File: src/rtl/ex_mdu.sv
// ex_mdu: iterative RV32M multiply/divide sequencer beside the EX-stage ALU.
// Shift-add multiplier and restoring divider, one bit per cycle over 32
// CALC cycles, followed by a FIX cycle for sign correction and result select.
// Divide-by-zero and signed overflow take a single-cycle fast path.
// Optional feature macro: MDU_FAST_MUL_EN -- multiplies use one combinational
// 33x33 signed multiplier and complete with fast-path timing.
module ex_mdu (
   input  logic        clk,
   input  logic        rst_n,
   input  logic        mdu_start,
   input  logic [2:0]  mdu_funct,
   input  logic [31:0] rs1_data,
   input  logic [31:0] rs2_data,
   input  logic        flush,
   output logic        mdu_stall,
   output logic        mdu_done,
   output logic [31:0] mdu_result
);

   typedef enum logic [1:0] {IDLE, CALC, FIX, DONE} state_t;

   state_t      state;
   logic [4:0]  cnt;
   logic [2:0]  funct_q;
   // multiply: full product / multiplier shifting out of [31:0]
   // divide:   [31:0] holds dividend shifting out, quotient shifting in
   logic [63:0] acc;
   logic [31:0] rem_q;     // divide partial remainder (always < divisor)
   logic [31:0] opnd;      // multiplicand or divisor magnitude
   logic        neg_q;     // product / quotient must be negated in FIX
   logic        neg_r;     // remainder must be negated in FIX

   // ---------------- decode of the incoming operation ----------------
   logic        is_div, sgn_a, sgn_b, a_neg, b_neg;
   logic [31:0] a_abs, b_abs;
   logic        div0, ovf, fast_mul, fast, accept;
   logic [31:0] mul_res, fast_res;

   assign is_div = mdu_funct[2];
   // rs1 is signed for MULH, MULHSU, DIV, REM; rs2 for MULH, DIV, REM
   assign sgn_a  = (mdu_funct == 3'b001) || (mdu_funct == 3'b010) ||
                   (mdu_funct == 3'b100) || (mdu_funct == 3'b110);
   assign sgn_b  = (mdu_funct == 3'b001) || (mdu_funct == 3'b100) ||
                   (mdu_funct == 3'b110);
   assign a_neg  = sgn_a & rs1_data[31];
   assign b_neg  = sgn_b & rs2_data[31];
   assign a_abs  = a_neg ? (32'd0 - rs1_data) : rs1_data;
   assign b_abs  = b_neg ? (32'd0 - rs2_data) : rs2_data;

   assign div0   = is_div && (rs2_data == 32'd0);
   // signed overflow only exists for DIV/REM (funct[0] clear)
   assign ovf    = is_div && !mdu_funct[0] && (rs1_data == 32'h8000_0000) &&
                   (rs2_data == 32'hFFFF_FFFF);

`ifdef MDU_FAST_MUL_EN
   // 33x33 signed product: each operand is sign- or zero-extended, so the low
   // 64 bits of a 64-bit product are exact for every multiply variant
   logic [63:0] fm_a, fm_b, fm_p;
   assign fm_a     = {{32{a_neg}}, rs1_data};
   assign fm_b     = {{32{b_neg}}, rs2_data};
   assign fm_p     = fm_a * fm_b;
   assign fast_mul = !is_div;
   assign mul_res  = (mdu_funct[1:0] == 2'b00) ? fm_p[31:0] : fm_p[63:32];
`else
   assign fast_mul = 1'b0;
   assign mul_res  = 32'd0;
`endif

   assign fast   = div0 || ovf || fast_mul;
   assign accept = (state == IDLE) && mdu_start && !flush;

   // result for operations finishing at the accept edge
   always_comb begin
      fast_res = mul_res;
      if (div0)
         fast_res = mdu_funct[1] ? rs1_data : 32'hFFFF_FFFF;
      else if (ovf)
         fast_res = mdu_funct[1] ? 32'd0 : 32'h8000_0000;
   end

   // stall covers the accept cycle too so EX holds until DONE
   assign mdu_stall = (state == CALC) || (state == FIX) || accept;

   // ---------------- one iteration step ----------------
   logic [32:0] mul_sum;
   logic [32:0] pr;        // shifted partial remainder
   logic        ge;
   logic [31:0] dsub;

   assign mul_sum = {1'b0, acc[63:32]} + (acc[0] ? {1'b0, opnd} : 33'd0);
   assign pr      = {rem_q, acc[31]};
   assign ge      = (pr >= {1'b0, opnd});
   // when ge holds the true difference is below the divisor, so 32 bits suffice
   assign dsub    = pr[31:0] - opnd;

   // ---------------- sign correction and result select ----------------
   logic [63:0] pneg;
   logic [31:0] qv, rv, fix_res;

   // sign-correct the product, quotient and remainder, then pick by funct
   always_comb begin
      pneg = neg_q ? (64'd0 - acc) : acc;
      qv   = neg_q ? (32'd0 - acc[31:0]) : acc[31:0];
      rv   = neg_r ? (32'd0 - rem_q) : rem_q;
      case (funct_q)
         3'b000:                 fix_res = pneg[31:0];
         3'b001, 3'b010, 3'b011: fix_res = pneg[63:32];
         3'b100, 3'b101:         fix_res = qv;
         default:                fix_res = rv;
      endcase
   end

   // sequencer: accept, iterate, fix up, present result; flush aborts
   always_ff @(posedge clk or negedge rst_n) begin
      if (!rst_n) begin
         state      <= IDLE;
         cnt        <= 5'd0;
         funct_q    <= 3'd0;
         acc        <= 64'd0;
         rem_q      <= 32'd0;
         opnd       <= 32'd0;
         neg_q      <= 1'b0;
         neg_r      <= 1'b0;
         mdu_done   <= 1'b0;
         mdu_result <= 32'd0;
      end else if (flush) begin
         state    <= IDLE;
         cnt      <= 5'd0;
         mdu_done <= 1'b0;
      end else begin
         case (state)
            IDLE: begin
               mdu_done <= 1'b0;
               if (accept) begin
                  funct_q <= mdu_funct;
                  cnt     <= 5'd0;
                  neg_q   <= a_neg ^ b_neg;
                  neg_r   <= a_neg;
                  if (fast) begin
                     mdu_result <= fast_res;
                     mdu_done   <= 1'b1;
                     state      <= DONE;
                  end else begin
                     rem_q <= 32'd0;
                     if (is_div) begin
                        acc  <= {32'd0, a_abs};
                        opnd <= b_abs;
                     end else begin
                        acc  <= {32'd0, b_abs};
                        opnd <= a_abs;
                     end
                     state <= CALC;
                  end
               end
            end
            CALC: begin
               if (funct_q[2]) begin
                  acc   <= {acc[63:32], acc[30:0], ge};
                  rem_q <= ge ? dsub : pr[31:0];
               end else begin
                  acc   <= {mul_sum, acc[31:1]};
               end
               cnt <= cnt + 5'd1;
               if (cnt == 5'd31)
                  state <= FIX;
            end
            FIX: begin
               mdu_result <= fix_res;
               mdu_done   <= 1'b1;
               state      <= DONE;
            end
            default: begin
               mdu_done <= 1'b0;
               state    <= IDLE;
            end
         endcase
      end
   end

endmodule

File: config.mk
export PLATFORM = ihp-sg13g2
export DESIGN_NAME = ex_mdu
export DESIGN_NICKNAME = d
export VERILOG_FILES = /design/src/rtl/ex_mdu.sv
export SDC_FILE = /design/constraint.sdc
export NUM_CORES = 1
export LEC_CHECK = 0
export BUFFER_PORTS_ARGS = -buffer_cell sg13g2_buf_2
export CORE_UTILIZATION = 30
export CTS_CLUSTER_SIZE = 4
export DETAILED_ROUTE_END_ITERATION = 12
export PLACE_DENSITY = 0.47
export SLEW_MARGIN = 15
export SYNTH_ARGS = -nofsm -noshare
export SYNTH_HDL_FRONTEND = slang
export SYNTH_SLANG_ARGS = --single-unit
File: constraint.sdc
create_clock -name clk -period 3 [get_ports clk]
set_input_delay 0.45 -clock clk [delete_from_list [all_inputs] [get_ports clk]]
set_output_delay 0.45 -clock clk [all_outputs]
set_load 0.05 [all_outputs]
File: ihp-sg13g2_excerpts/config.mk
# Excerpt of ihp-sg13g2/config.mk
# The design's config.mk overrides what is set with ?=.
export DONT_USE_CELLS += \
sg13g2_lgcp_1 \
sg13g2_sighold \
sg13g2_slgcp_1 \
sg13g2_dfrbp_2
export IO_PLACER_V ?= Metal2
export IO_PLACER_H ?= Metal3
export CORE_MARGIN ?= 17.5
export PLACE_DENSITY ?= 0.65
export MIN_ROUTING_LAYER    ?= Metal2
export MAX_ROUTING_LAYER    ?= Metal5
File: ihp-sg13g2_excerpts/tech.lef
# Excerpt of ihp-sg13g2/lef/sg13g2_tech.lef
LAYER Metal2
  TYPE ROUTING ;
  DIRECTION VERTICAL ;
  PITCH 0.48 ;
  WIDTH 0.20 ;
END Metal2
LAYER Metal3
  TYPE ROUTING ;
  DIRECTION HORIZONTAL ;
  PITCH 0.42 ;
  WIDTH 0.20 ;
END Metal3
LAYER Metal4
  TYPE ROUTING ;
  DIRECTION VERTICAL ;
  PITCH 0.48 ;
  WIDTH 0.20 ;
END Metal4
LAYER Metal5
  TYPE ROUTING ;
  DIRECTION HORIZONTAL ;
  PITCH 0.42 ;
  WIDTH 0.20 ;
END Metal5
# Excerpt of ihp-sg13g2/lef/sg13g2_stdcell.lef
SITE CoreSite
  CLASS CORE ;
  SIZE 0.48 BY 3.78 ;
END CoreSite
File: ihp-sg13g2_excerpts/setRC.tcl
# Excerpt of ihp-sg13g2/setRC.tcl
# Resistance in kohm and capacitance in pF, per um of wire. Final timing uses extracted values instead.
set_layer_rc -layer Metal2 -resistance 2.53519E-03 -capacitance 1.69121E-04
set_layer_rc -layer Metal3 -resistance 1.54329E-03 -capacitance 1.82832E-04
set_layer_rc -layer Metal4 -resistance 6.31424E-04 -capacitance 1.66454E-04
set_layer_rc -layer Metal5 -resistance 6.84051E-04 -capacitance 8.57431E-05
set_wire_rc -signal -resistance 2.07259E-03 -capacitance 1.73072E-04
set_wire_rc -clock -resistance 2.48603E-03 -capacitance 1.44812E-04
File: ihp-sg13g2_excerpts/cells.lib
/* Parts of the Liberty data used for synthesis and timing (excerpt, values as in the source). It
   holds, for a selection of cell families, the type with the most instances after synthesis of run
   1. It also covers part of the worst setup path after synthesis of run 1. Some of that path's arcs
   have their delay table, with only the index points near the path's slews and loads. Other cells,
   attributes and tables are omitted. */
/* ihp-sg13g2/lib/sg13g2_stdcell_typ_1p20V_25C.lib */
library (sg13g2_stdcell_typ_1p20V_25C) {
  delay_model : table_lookup;
  capacitive_load_unit (1,pf);
  leakage_power_unit : "1pW";
  time_unit : "1ns";
  voltage_unit : "1V";
  input_threshold_pct_fall : 50;
  input_threshold_pct_rise : 50;
  nom_temperature : 25;
  nom_voltage : 1.2;
  output_threshold_pct_fall : 50;
  output_threshold_pct_rise : 50;
  slew_lower_threshold_pct_fall : 20;
  slew_lower_threshold_pct_rise : 20;
  slew_upper_threshold_pct_fall : 80;
  slew_upper_threshold_pct_rise : 80;
  operating_conditions (sg13g2_stdcell_typ_1p20V_25C) {
    process : 1;
    temperature : 25;
    voltage : 1.2;
  }
  lu_table_template (TIMING_DELAY_7x7ds1) {
    variable_1 : input_net_transition;
    variable_2 : total_output_net_capacitance;
  }
  cell (sg13g2_buf_1) {
    area : 7.2576;
    cell_leakage_power : 110.317;
    pin (X) {
      direction : "output";
      function : "A";
      max_capacitance : 0.3;
    }
    pin (A) {
      direction : "input";
      capacitance : 0.00226339;
    }
  }
  cell (sg13g2_buf_2) {
    area : 9.072;
    pin (X) {
      direction : "output";
      function : "A";
      max_capacitance : 0.6;
      timing () {
        related_pin : "A";
        timing_sense : positive_unate;
        timing_type : combinational;
        cell_rise (TIMING_DELAY_7x7ds1) {
          index_1 ("0.0186, 0.0966");
          index_2 ("0.001, 0.0468");
          values ( \
            "0.0560683, 0.126202", \
            "0.0935084, 0.164723" \
          );
        }
      }
    }
    pin (A) {
      direction : "input";
      capacitance : 0.00261926;
    }
  }
  cell (sg13g2_nand2_1) {
    area : 7.2576;
    cell_leakage_power : 81.2456;
    pin (Y) {
      direction : "output";
      function : "!(A*B)";
      max_capacitance : 0.3;
    }
    pin (A) {
      direction : "input";
      capacitance : 0.00288593;
    }
    pin (B) {
      direction : "input";
      capacitance : 0.00297812;
    }
  }
  cell (sg13g2_nand2b_1) {
    area : 9.072;
    pin (Y) {
      direction : "output";
      function : "!(!A_N*B)";
      max_capacitance : 0.3;
      timing () {
        related_pin : "A_N";
        timing_sense : positive_unate;
        timing_type : combinational;
        cell_rise (TIMING_DELAY_7x7ds1) {
          index_1 ("0.0186, 0.0966, 0.174");
          index_2 ("0.001, 0.0234");
          values ( \
            "0.0520899, 0.117563", \
            "0.0854411, 0.151485", \
            "0.106475, 0.173123" \
          );
        }
      }
    }
    pin (A_N) {
      direction : "input";
      capacitance : 0.00224218;
    }
    pin (B) {
      direction : "input";
      capacitance : 0.00302537;
    }
  }
  cell (sg13g2_nor2_1) {
    area : 7.2576;
    pin (Y) {
      direction : "output";
      function : "!(A+B)";
      max_capacitance : 0.3;
      timing () {
        related_pin : "B";
        timing_sense : negative_unate;
        timing_type : combinational;
        cell_fall (TIMING_DELAY_7x7ds1) {
          index_1 ("0.0186, 0.0966");
          index_2 ("0.001, 0.0234, 0.039");
          values ( \
            "0.0219387, 0.0737406, 0.108211", \
            "0.0431965, 0.119781, 0.157191" \
          );
        }
      }
    }
    pin (A) {
      direction : "input";
      capacitance : 0.00304068;
    }
    pin (B) {
      direction : "input";
      capacitance : 0.00291906;
    }
  }
  cell (sg13g2_o21ai_1) {
    area : 9.072;
    cell_leakage_power : 126.64;
    pin (Y) {
      direction : "output";
      function : "!((A1+A2)*B1)";
      max_capacitance : 0.3;
      timing () {
        related_pin : "A2";
        timing_sense : negative_unate;
        timing_type : combinational;
        cell_rise (TIMING_DELAY_7x7ds1) {
          index_1 ("0.0186, 0.0966, 0.174");
          index_2 ("0.001, 0.0234");
          values ( \
            "0.0584838, 0.216364", \
            "0.0878974, 0.251992", \
            "0.108542, 0.286795" \
          );
        }
      }
    }
    pin (A1) {
      direction : "input";
      capacitance : 0.00337155;
    }
    pin (A2) {
      direction : "input";
      capacitance : 0.0033406;
    }
    pin (B1) {
      direction : "input";
      capacitance : 0.00320963;
    }
  }
}
==> Yosys cells after proc, flatten, opt, wreduce, memory -nomap -nowiden <==
Cells that the tools add are included.
W data, S select, Z words.
{ "totals": {"register_bits": 173, "input_bits": 71, "output_inout_bits": 34, "wordCells": 116} }
{ "op_classes": {"add_sub_neg": 8, "n_lt_le_gt_ge": 1, "n_eq_ne": 22, "n_mux": 37, "bitwise": 5, "n_reduce_logical": 32} }
{ "ops": {"columns": ["op", "count"], "rows": [
  ["$mux W32", 17],
  ["$mux W64", 4],
  ["$pmux W32 S2", 2],
  ["$pmux W64 S2", 1],
  ["$sub A1 B32 Y32 const A", 4],
  ["$pmux W32 S3", 1],
  ["$eq A32 B32 Y1 const B", 2],
  ["$sub A1 B64 Y64 const A", 1],
  ["$add A32 B32 Y33", 1],
  ["$ge A33 B32 Y1", 1],
  ["$logic_not A32 Y1", 1],
  ["$sub A32 B32 Y32", 1],
  ["$eq A3 B3 Y1 const B", 4],
  ["$ne A2 B2 Y1 const B", 6],
  ["$reduce_and A4 Y1", 3],
  ["$mux W5", 2],
  ["$pmux W5 S2", 1],
  ["$reduce_and A5 Y1", 2],
  ["$eq A3 B2 Y1 const B", 3],
  ["$logic_or A1 B1 Y1", 8],
  ["$mux W2", 4],
  ["$eq A3 B1 Y1 const B", 2],
  ["$logic_and A1 B1 Y1", 6],
  ["$pmux W2 S3", 1],
  ["20 further kinds", 27]
]} }

==> Longest topological paths before layout <==
Gate-level depths: netlist of run 1.
{ "logic_depth": {"word_depth": 10, "mapped_depth": 20} }

==> Least setup slack after synthesis of run 1 <==
OpenSTA, ideal clock, no wires.
{ "synth_path": {"path_type": "input to register", "from": "input rs2_data[1]", "to": "register rem_q[22]", "setup_ns": 0.120, "t_arrival_ns": 2.405, "required_time_ns": 2.880, "path_slack_ns": 0.475, "path_stages": 19, "n_path_buf": 7, "path_cell_list": "buf_8 > nor4_2 > nand4_1 > nor4_2 > nand3_1 > nor4_2 > buf_8 > nand3_1 > buf_4 > o21ai_1 > buf_2 > nor2_1 > o21ai_1 > buf_8 > nand2b_1 > buf_8 > buf_16 > a22oi_1 > nand3_1"} }
{ "synth_between": {"elab_chain_cells": 5} }
{ "synth_rtl": {"columns": ["element", "line_no", "source"], "rows": [
  ["from (decl)", "13", "input logic [31:0] rs2_data,"],
  ["$eq A32 B32 Y1 or $logic_not A32 Y1 (tied branches)", "53, 50", null],
  ["$logic_and A1 B1 Y1, on equally long branches", "52, 50", null],
  ["$logic_or A1 B1 Y1 *", "69", "assign fast = div0 || ovf || fast_mul;"],
  ["$ne A2 B2 Y1 (no line) *", null, null],
  ["$reduce_and A5 Y1 (no line) *", null, null],
  ["to (signal assigned)", "159", "rem_q <= ge ? dsub : pr[31:0];"],
  ["to (decl)", "28", "logic [31:0] rem_q;"]
]} }
Mark *: on every way between the ends. The rest lies on a longest branch, timed or not.
A chain may end at the register's enable or synchronous reset.

==> Final worst setup path of run 1 <==
{ "layout_path": {"from": "register acc[0]", "to": "register acc[63]"} }
{ "layout_between": {"elab_chain_cells": 4} }
{ "layout_rtl": {"columns": ["element", "line_no", "source"], "rows": [
  ["from (decl)", "27", "logic [63:0] acc;"],
  ["from (signal assigned)", "146", "acc <= {32'd0, a_abs};"],
  ["from (signal assigned)", "149", "acc <= {32'd0, b_abs};"],
  ["from (signal assigned)", "158", "acc <= {acc[63:32], acc[30:0], ge};"],
  ["$mux W32", "90", "assign mul_sum = {1'b0, acc[63:32]} + (acc[0] ? {1'b0, opnd} : 33'd0);"],
  ["$add A32 B32 Y33", "90", null],
  ["$mux W64", "157", "if (funct_q[2]) begin"],
  ["$pmux W64 S2", "131", "case (state)"]
]} }
No other way between the ends. The select of a mux whose other input is x is not followed.

==> The excerpt's cells in the synthesized netlist of run 1 <==
{ "synth_cells_by_type": {"columns": ["cell", "count", "area_um2"], "rows": [
  ["o21ai_1", 348, 3157.1],
  ["buf_1", 293, 2126.5],
  ["nand2_1", 291, 2112.0],
  ["nor2_1", 163, 1183.0],
  ["nand2b_1", 58, 526.2],
  ["buf_2", 52, 471.7],
  ["other types (28)", 1377, 22516.6],
  ["total", 2582, 32093.0]
]} }

==> Worst setup path after synthesis of run 1, arc by arc <==
OpenSTA, ideal clock, no wires.
{ "synth_path_start": {"path_type": "input to register", "input_arrival_ns": 0.4500} }
{ "synth_path_arcs": {"columns": ["cell", "arc", "edges", "in_slew_ns", "load_pF", "cell_delay_ns"], "rows": [
  ["buf_8", "A->X", "fall->fall", 0.0000, 0.0207, 0.0611],
  ["nor4_2", "A->Y", "fall->rise", 0.0227, 0.0087, 0.1590],
  ["nand4_1", "C->Y", "rise->fall", 0.1354, 0.0101, 0.1898],
  ["nor4_2", "D->Y", "fall->rise", 0.1524, 0.0118, 0.1667],
  ["nand3_1", "C->Y", "rise->fall", 0.1725, 0.0114, 0.1690],
  ["nor4_2", "B->Y", "fall->rise", 0.1258, 0.0087, 0.1848],
  ["buf_8", "A->X", "rise->rise", 0.1395, 0.0234, 0.1164],
  ["nand3_1", "A->Y", "rise->fall", 0.0308, 0.0036, 0.0636],
  ["buf_4", "A->X", "fall->fall", 0.0617, 0.0168, 0.0942],
  ["o21ai_1", "B1->Y", "fall->rise", 0.0293, 0.0027, 0.0354],
  ["buf_2", "A->X", "rise->rise", 0.0742, 0.0147, 0.1039],
  ["nor2_1", "B->Y", "rise->fall", 0.0435, 0.0032, 0.0345],
  ["o21ai_1", "A2->Y", "fall->rise", 0.0229, 0.0087, 0.1146],
  ["buf_8", "A->X", "rise->rise", 0.1246, 0.0340, 0.1158],
  ["nand2b_1", "A_N->Y", "rise->rise", 0.0350, 0.0087, 0.0817],
  ["buf_8", "A->X", "rise->rise", 0.0538, 0.0410, 0.0887],
  ["buf_16", "A->X", "rise->rise", 0.0352, 0.0314, 0.0700],
  ["a22oi_1", "A2->Y", "rise->fall", 0.0226, 0.0029, 0.0578],
  ["nand3_1", "C->Y", "fall->rise", 0.0569, 0.0014, 0.0476]
]} }
{ "synth_path_end": {"t_arrival_ns": 2.4046, "required_time_ns": 2.8800, "path_slack_ns": 0.4754} }

==> results of run 1 <==
flip-flops by register name, indices dropped and copies added, names as in the netlist:
name and count:
neg_r 1, funct_q 3, neg_q 1, cnt 5
rem_q 32, acc 64, mdu_result 32, state 2
opnd 32, mdu_done 1
power groups by stage:
stage	registers (uW)	logic (uW)	clock network [uW]
global placement	3790	2320	0
detailed placement	3790	2340	0
finish	3760	2380	3360
global route	3810	2610	3510
CTS	3770	2350	3400
floorplan	3540	1890	0
cell usage in the layout, fill, tap and decap left out, drive strengths merged, types with 30 or more instances in the layout:
master	netlist	final
a21o	54	54
a21oi	184	184
a221oi	57	57
a22oi	50	50
and2	61	61
buf	374	461
dfrbpq	173	173
inv	83	96
mux2	77	77
nand2	291	291
nand2b	58	58
nand3	69	69
nand4	36	36
nor2	164	164
nor2b	39	39
nor3	86	86
nor4	30	30
o21ai	348	348
or2	40	40
xnor2	171	171
xor2	75	75
per-stage QoR:
step	power (uW)	area [sq um]	util, %	setup slack [ps]
after floorplan	5434	32090	-	475.4
after global placement	6106	32200	30.34	138.6
after detailed placement	6128	32200	30.34	98.75
after CTS	9520	34490	32.51	184.2
after global routing	9927	34510	32.52	10.19
final	9502	34510	32.52	167.3
logic make-up (layout without fill, tap and decap cells):
family / after synthesis / count (layout) / share of synthesized area, %
and+or+nand+nor: 936 / 936 / 25.43
buffers and inverters: 457 / 557 / 11.22
xor gates and xnor gates: 246 / 246 / 11.13
AOI/OAI and AO/OA: 693 / 693 / 21.46
muxes: 77 / 77 / 4.353
DFF: 173 / 173 / 26.41
timing repair:
item / in CTS / in global routing
resized for setup: 0 / 0
setup buffers: 0 / 2
setup endpoints to repair: 0 / 1
hold buffers: 0 / 0
Yosys cell counts:
library cell	instances	share of area [%]
buf_1	293	6.6
nand2_1	291	6.6
nand3_1	69	2.0
nand4_1	36	1.2
or3_1	16	0.63
nor2_1	163	3.7
a21oi_2	1	0.045
nand3b_1	12	0.47
buf_2	52	1.5
nor4_2	8	0.54
mux2_1	77	4.4
dfrbpq_1	173	26
a22oi_1	50	1.7
a21oi_1	183	5.2
nor3_1	84	2.4
a21o_1	54	2.1
buf_16	1	0.14
nor3_2	2	0.10
nand2b_1	58	1.6
inv_1	83	1.4
o21ai_1	348	9.8
xnor2_1	171	7.7
buf_8	11	0.81
nor2_2	1	0.034
and3_1	9	0.36
buf_4	17	0.77
and2_1	61	1.7
or4_1	20	0.90
xor2_1	75	3.4
or2_1	40	1.1
and4_1	5	0.23
nor4_1	22	0.75
nor2b_1	39	1.1
a221oi_1	57	2.6
worst max-delay path, cell delays in order (launching register included):
cell,delay (ps)
dfrbpq_1,270
buf_1,150
buf_1,190
nand2_1,120
xor2_1,150
nor4_1,350
a221oi_1,180
o21ai_1,260
a221oi_1,140
buf_1,120
a21o_1,130
o21ai_1,110
a221oi_1,60
buf_2,110
a221oi_1,150
nor3_1,80
o21ai_1,110
worst min path at each step:
stage,from,to,cells after the start
after global placement,mdu_result[1]$_DFFE_PN0P_,mdu_result[1]$_DFFE_PN0P_,2
final,mdu_result[7]$_DFFE_PN0P_,mdu_result[7]$_DFFE_PN0P_,2
after global routing,mdu_result[26]$_DFFE_PN0P_,mdu_result[26]$_DFFE_PN0P_,2
after floorplan,cnt[4]$_DFFE_PN0P_,cnt[4]$_DFFE_PN0P_,2
after CTS,mdu_result[13]$_DFFE_PN0P_,mdu_result[13]$_DFFE_PN0P_,2
after detailed placement,mdu_result[9]$_DFFE_PN0P_,mdu_result[9]$_DFFE_PN0P_,2
final cells by class:
class / instances / share of cell area (%)
sequential: 173 / 24.56
timing repair buffer: 412 / 9.470
multi-input combinational: 1952 / 58.01
clock inverter: 13 / 0.2051
clock buffer: 49 / 6.441
inverter: 83 / 1.309
layer usage:
metal   vias up  share of wire (%)  GRT usage, %
Metal1     9035                  -             -
Metal2     8588                 49         21.04
Metal3      567                 46         14.87
Metal4       11                4.4        0.3215
Metal5        -               0.21             0
==> run_results.csv, run 1 <==
group,metric,value,unit
synthesis,yosys_warnings,1,
timing,period_needed,2833,ps
global_route,grt_first_pass_wirelength,133700,microns
timing,timing.setup.tns,0,ps
power,leakagePower,4.623,uW
detailed_routing,wl_metal4,4021,microns
run_status,status,"finished with violations",
floorplan,nWellTaps,0,
global_route,grt_max_degree,17,
run,drv_cap,0,
timing,hold-worst-slack,283.2,ps
global_route,grt_overflow,0,
detailed_routing,wl_per_cell,34.06,microns
global_route,antenna_found_initial,0,
floorplan,die_area,131100,sq um
power,switching_share,29.02,%
timing,hold_viol,0,
timing,drv_slew,0,
detailed_routing,drc_errors,0,
final_layout,regArea,8475,sq um
final_layout,diodes,0,
final_layout,multi_input_area,20020,sq um
critical_path,r2r_end,"acc[63]$_DFFE_PN0P_",
critical_path,crit_end,"acc[63]$_DFFE_PN0P_",
final_layout,nFillCells,7169,
critical_path,reg2reg_slack,170,ps
critical_path,worstSetupPathType,"register to register",
final_layout,drive_above_1_share,7.122,%
detailed_routing,vias,18201,
synthesis,syn_inst,2582,
clock_tree,clk_pin_slew_worst_paths,20,ps
floorplan,fp.dieW,362.1,microns
final_layout,area_growth,7.513,%
worst_hold_path,hold_path.class,"register to register",
detailed_routing,drtIter0Drc,1253,
synthesis,ys_types,34,
detailed_routing,metal3_length,42360,microns
clock_tree,numCtsBuffers,49,
critical_path,start_kind,"register",
synthesis,synth_area_per_cell,12.43,sq um
timing,drv_fanout,1,
clock_tree,cts.sinks,173,
floorplan,ios,105,
placed_design,dp_cells,2618,
timing,rsz0062_at_grt,"false",
timing,fmax,353.0,MHz
critical_path,timing.rr.start,"acc[0]$_DFFE_PN0P_",
placed_design,gp_congestion,0.5279,
placed_design,io_buffers,104,
detailed_routing,routed_via_density,6.786,
detailed_routing,firstDrtPassIters,5,
timing,final.setup_skew,6.939,ps
timing,maxSlewHeadroom,75.19,%
floorplan,die_y,362.1,microns
synthesis,synth-seq-area-share,26.41,%
floorplan,core-area,106100,sq um
critical_path,critPathArrivalTime,2990,ps
timing,setup_viol,0,
synthesis,syn_nets,2653,
synthesis,ys_ff_latch,173,
final_layout,finalNetCount,2742,
power,peakVddDrop,4.436,mV
detailed_routing,routed_wl,91360,microns
power,cellInternalPower,6740,uW
run_status,violations,"max-fanout violations",
detailed_routing,wl_metal2,44780,microns
synthesis,syn_area,32090,sq um
clock_tree,cts_root_buf,"buf_16",
power,p_per_area,275.4,nW/um^2
power,pwr-share-comb,25.0,%
clock_tree,cts_tree,"done",
critical_path,worstPathRequired,3160,ps
floorplan,rows,86,
placed_design,hpwl,76290,microns
global_route,grt_pass1_vias,17865,
power,seqPwrFrac,39.6,%
power,p_clk_share,35.4,%
critical_path,reg2reg_depth,16,
timing,tightestPinTransition,622.0,ps
timing,timing.final.crit_share,94.42,%
critical_path,critPathMaxFanout,8,
clock_tree,clk_latency,310,ps
critical_path,crit_start,"acc[0]$_DFFE_PN0P_",
critical_path,endpoint_kind,"register",
power,power.net_switching,2758,uW
clock_tree,cts_buffer_depth,3,
detailed_routing,ant_nets,0,
floorplan,start_util,30.25,%
final_layout,fin_cells,2682,
clock_tree,cts_max_level,5,
global_route,grtUsageTotal,8.917,%
No activity file was read; power rests on OpenSTA's default activity.
==> inputs of run 2 (changes only) <==
Settings changed: CELL_PAD_IN_SITES_DETAIL_PLACEMENT set to 1, CELL_PAD_IN_SITES_GLOBAL_PLACEMENT set to 2, CORE_ASPECT_RATIO set to 1.4, PLACE_DENSITY 0.47 to 0.67.
==> run_results.csv, run 2 (synthesized netlist as in run 1, its figures left out) <==
group,metric,value,unit
final_layout,layout_common_cells,"o21ai_1 (348), nand2_1 (291), buf_1 (275), a21oi_1 (183), dfrbpq_1 (172)",
floorplan,fp.dieW,311.4,microns
global_route,grt_first_pass_wirelength,146200,microns
clock_tree,numCtsBuffers,49,
run_status,status,"finished with violations",
placed_design,hpwl,83330,microns
final_layout,diodes,0,
timing,hold_viol,0,
worst_hold_path,min_from,"mdu_result[7]$_DFFE_PN0P_",
clock_tree,cts_max_level,5,
detailed_routing,firstDrtPassIters,7,
clock_tree,cts_hold_buf,0,
run_status,violations,"max-fanout violations",
detailed_routing,drtIter0Drc,1398,
timing,tightestPinTransition,723.4,ps
floorplan,rows,102,
final_layout,nFillCells,8030,
final_layout,post-route-util,32.60,%
detailed_routing,vias,18587,
clock_tree,cts_root_buf,"buf_16",
critical_path,timing.rr.start,"rem_q[2]$_DFFE_PN0P_",
worst_hold_path,hold_path.class,"register to register",
global_route,grtUsageTotal,9.768,%
timing,final.setup_skew,5.681,ps
final_layout,finalNetCount,2751,
critical_path,reg2reg_depth,12,
final_layout,drive_above_1_share,7.841,%
clock_tree,clk_latency,300,ps
critical_path,endpoint_kind,"register",
floorplan,ios,105,
detailed_routing,ant_nets,0,
detailed_routing,wl_metal4,5750,microns
timing,timing.final.crit_share,92.64,%
clock_tree,cts.sinks,173,
critical_path,worstSetupPathType,"register to register",
timing,timing.setup.tns,0,ps
floorplan,die_y,422.0,microns
clock_tree,cts_tree,"done",
floorplan,core-area,106400,sq um
timing,drv_slew,0,
critical_path,reg2reg_slack,220,ps
worst_hold_path,hold_depth,2,
power,power,9580,uW
placed_design,io_buffers,104,
final_layout,multi_input_area,20030,sq um
timing,period_needed,2779,ps
detailed_routing,wl_per_cell,36.83,microns
critical_path,r2r_end,"mdu_result[31]$_DFFE_PN0P_",
timing,drv_fanout,1,
critical_path,worstPathRequired,3160,ps
global_route,grt_pass1_vias,18880,
power,peakVddDrop,5.393,mV
placed_design,gp_congestion,0.5244,
worst_hold_path,hold_end,"mdu_result[7]$_DFFE_PN0P_",
final_layout,regArea,8477,sq um
clock_tree,clk_pin_slew_worst_paths,20,ps
detailed_routing,routed_via_density,6.907,
critical_path,critPathArrivalTime,2940,ps
final_layout,fin_cells,2691,
run,drv_cap,0,
final_layout,largest-register,"acc",
power,leakagePower,4.390,uW
global_route,antenna_found_initial,1,
global_route,grt_overflow,0,
detailed_routing,drc_errors,0,
critical_path,start_kind,"register",
detailed_routing,metal3_length,39760,microns
floorplan,start_util,30.16,%
critical_path,critPathMaxFanout,7,
power,p_per_area,276.2,nW/um^2
clock_tree,cts_buffer_depth,3,
final_layout,largest_reg_flops,64,
global_route,grt_max_degree,17,
floorplan,die_area,131400,sq um
timing,setup_viol,0,
final_layout,area_growth,8.078,%
placed_design,placed_area,32360,sq um
placed_design,dp_cells,2628,
final_layout,final_common_cell,"o21ai_1",
timing,maxSlewHeadroom,71.15,%
detailed_routing,routed_wl,99110,microns
timing,fmax,359.8,MHz
detailed_routing,wl_metal2,53560,microns
floorplan,nWellTaps,0,
final_layout,stdcell_area,34690,sq um
==> run 2: cell count changes in the layout (fill, tap and decap cells not counted), sizes merged <==
cell  previous run  this run
buf            461       470
==> run 2: what timing repair did <==
item                                    4_1_cts  5_1_grt
resized for setup                             1        5
endpoints found under the setup margin        1       28
endpoints found under the hold margin         0        0
setup buffers                                 0        1
pin swaps                                     2        4
==> run 2: critical path: stages (launching register included) <==
cell and delay [ps]:
dfrbpq_1 230, or4_1 290, or4_1 250, nor4_2 190
nand4_1 250, or3_1 260, or4_1 290, or3_1 200
or3_1 170, o21ai_1 110, xnor2_1 180, nand2_1 100
a21oi_1 110
==> run 2: stage by stage <==
| stage | worst slack (ps) | hold WS [ps] |
|---|---|---|
| 2_1_floorplan | 475.4 | 303.2 |
| 3_3_place_gp | -0.2107 | 276.5 |
| 3_5_place_dp | -2.007 | 278.0 |
| 4_1_cts | 42.43 | 285.3 |
| 5_1_grt | -31.53 | 305.4 |
| 6_report | 220.9 | 280.7 |
==> run 2: layout make-up <==
cell class                      instances  area share [%]
Clock inverter                         13          0.2040
Clock buffer                           49           6.408
Inverter                               83           1.302
Timing Repair Buffer                  421           9.891
Multi-Input combinational cell       1952           57.76
Sequential cell                       173           24.44
==> run 2: metal layers <==
layer   GRT usage (%)  vias to the layer above  share of wire (%)
Metal3          13.70                      557                 40
Metal2          26.05                     8954                 54
Metal1              -                     9072                  -
Metal4         0.6757                        4                5.8
Metal5              0                        -              0.035
==> run 2: worst max-delay path by stage <==
stage,end,cells after the start,start
floorplan,rem_q[22]$_DFFE_PN0P_,19,rs2_data[1]
global route,rem_q[4]$_DFFE_PN0P_,16,acc[31]$_DFFE_PN0P_
detailed placement,mdu_result[28]$_DFFE_PN0P_,16,acc[30]$_DFFE_PN0P_
global placement,mdu_result[28]$_DFFE_PN0P_,16,acc[30]$_DFFE_PN0P_
CTS,mdu_result[28]$_DFFE_PN0P_,16,acc[30]$_DFFE_PN0P_
finish,mdu_result[31]$_DFFE_PN0P_,12,rem_q[2]$_DFFE_PN0P_
==> run 2: report_power, final <==
group / switching, uW / internal (uW) / total [uW]
sequential: 289 / 3470 / 3760
clock: 980 / 2380 / 3360
combinational: 1550 / 914 / 2460
==> inputs of run 3 (changes only) <==
Settings changed: PLACE_DENSITY 0.67 to 0.66.
==> run_results.csv, run 3 (synthesized netlist as in run 1, its figures left out) <==
group,metric,value,unit
detailed_routing,drtIter0Drc,1206,
timing,hold_viol,0,
clock_tree,clk_pin_slew_worst_paths,20,ps
clock_tree,cts_max_level,5,
floorplan,nWellTaps,0,
placed_design,io_buffers,104,
detailed_routing,routed_via_density,6.803,
final_layout,largest-register,"acc",
global_route,grt_max_degree,17,
critical_path,critPathMaxFanout,3,
final_layout,final_common_cell,"o21ai_1",
detailed_routing,routed_wl,97940,microns
run,drv_cap,0,
detailed_routing,wl_per_cell,36.21,microns
final_layout,diodes,0,
timing,drv_fanout,1,
critical_path,critPathArrivalTime,3000,ps
detailed_routing,ant_nets,0,
timing,drv_slew,0,
final_layout,multi_input_area,20050,sq um
worst_hold_path,hold_path.class,"register to register",
critical_path,worstSetupPathType,"register to register",
timing,fmax,355.2,MHz
final_layout,drive_above_1_share,8.022,%
floorplan,core-area,106400,sq um
critical_path,endpoint_kind,"register",
timing,maxSlewHeadroom,71.50,%
final_layout,finalNetCount,2765,
global_route,grt_first_pass_wirelength,144800,microns
timing,rsz0062_at_grt,"true",
timing,setup_viol,0,
clock_tree,cts.sinks,173,
timing,final.setup_skew,7.800,ps
power,p_per_area,275.1,nW/um^2
final_layout,regArea,8477,sq um
power,peakVddDrop,5.098,mV
clock_tree,cts_buffer_depth,3,
final_layout,largest_reg_flops,64,
clock_tree,cts_root_buf,"buf_16",
placed_design,hpwl,82500,microns
critical_path,worstPathRequired,3180,ps
clock_tree,cts_tree,"done",
clock_tree,cts_hold_buf,0,
clock_tree,numCtsBuffers,49,
global_route,antenna_found_initial,1,
detailed_routing,drc_errors,0,
critical_path,start_kind,"register",
timing,timing.final.crit_share,93.85,%
placed_design,gp_congestion,0.5205,
final_layout,nFillCells,7985,
placed_design,placed_area,32470,sq um
final_layout,fin_cells,2705,
placed_design,dp_cells,2642,
floorplan,fp.dieW,311.4,microns
run_status,violations,"max-fanout violations",
timing,period_needed,2815,ps
floorplan,rows,102,
floorplan,start_util,30.16,%
timing,hold-worst-slack,282.3,ps
critical_path,reg2reg_slack,180,ps
detailed_routing,firstDrtPassIters,5,
final_layout,layout_common_cells,"o21ai_1 (348), nand2_1 (290), buf_1 (285), a21oi_1 (183), dfrbpq_1 (172)",
power,leakagePower,4.393,uW
timing,tightestPinTransition,714.6,ps
clock_tree,clk_latency,300,ps
floorplan,ios,105,
final_layout,area_growth,8.435,%
floorplan,die_y,422.0,microns
final_layout,stdcell_area,34800,sq um
run_status,status,"finished with violations",
floorplan,die_area,131400,sq um
global_route,grt_pass1_vias,18769,
global_route,grtUsageTotal,9.670,%
detailed_routing,vias,18402,
global_route,grt_overflow,0,
-- run 3: changes by cell type in the layout (fill, tap and decap cells not counted), sizes merged --
cell  before  now
buf      470  484
-- run 3: per-layer routing --
layer   GRT usage [%]  routed length, microns  vias to the layer above
Metal4         0.6693                    5472                        5
Metal1              -                       -                     9091
Metal5              0                      81                        -
Metal2          25.72                   53330                     8761
Metal3          13.62                   39050                      545
-- run 3: through the flow --
step	setup WS (ps)	TNS [ps]	util (%)	total power, uW
floorplan	475.4	0	-	5434
global placement	23.43	0	30.51	6167
detailed placement	25.58	0	30.51	6212
CTS	20.54	0	32.67	9610
global route	-1.656	-1.656	32.70	10020
finish	184.6	0	32.70	9574
-- run 3: layout make-up --
type	count	area share [%]
Multi-Input combinational cell	1952	57.60
Sequential cell	173	24.36
Timing Repair Buffer	435	10.16
Clock buffer	49	6.387
Inverter	83	1.298
Clock inverter	13	0.2033
-- run 3: repair_timing --
item	4_1_cts	5_1_grt
gates resized for setup	0	7
endpoints found under the setup margin	0	24
setup buffers	0	1
-- run 3: worst paths after layout --
kind,start,cells after the start,end
hold / removal,mdu_result[7]$_DFFE_PN0P_,2,mdu_result[7]$_DFFE_PN0P_
min in group asynchronous,rst_n,1,acc[0]$_DFFE_PN0P_
setup reg to reg,acc[31]$_DFFE_PN0P_,16,mdu_result[28]$_DFFE_PN0P_
max in group asynchronous,rst_n,4,rem_q[3]$_DFFE_PN0P_
setup / recovery,acc[31]$_DFFE_PN0P_,16,mdu_result[28]$_DFFE_PN0P_
hold reg to reg,mdu_result[7]$_DFFE_PN0P_,2,mdu_result[7]$_DFFE_PN0P_
-- run 3: power by group --
group          internal [uW]  total (uW)  switching (uW)
combinational            919        2460            1540
clock                   2380        3370             986
sequential              3470        3740             273
-- run 3: critical path, stage by stage, from the launching register on --
cell      delay (ps)
dfrbpq_1         190
or4_1            330
or4_1            220
buf_4            110
nor4_2           140
buf_2            120
nand4_1          150
buf_2            130
nor3_2           140
and2_2           150
nand4_1          210
buf_4            150
o21ai_1          120
xnor2_1          100
a221oi_1         240
buf_2            140
o21ai_1           60
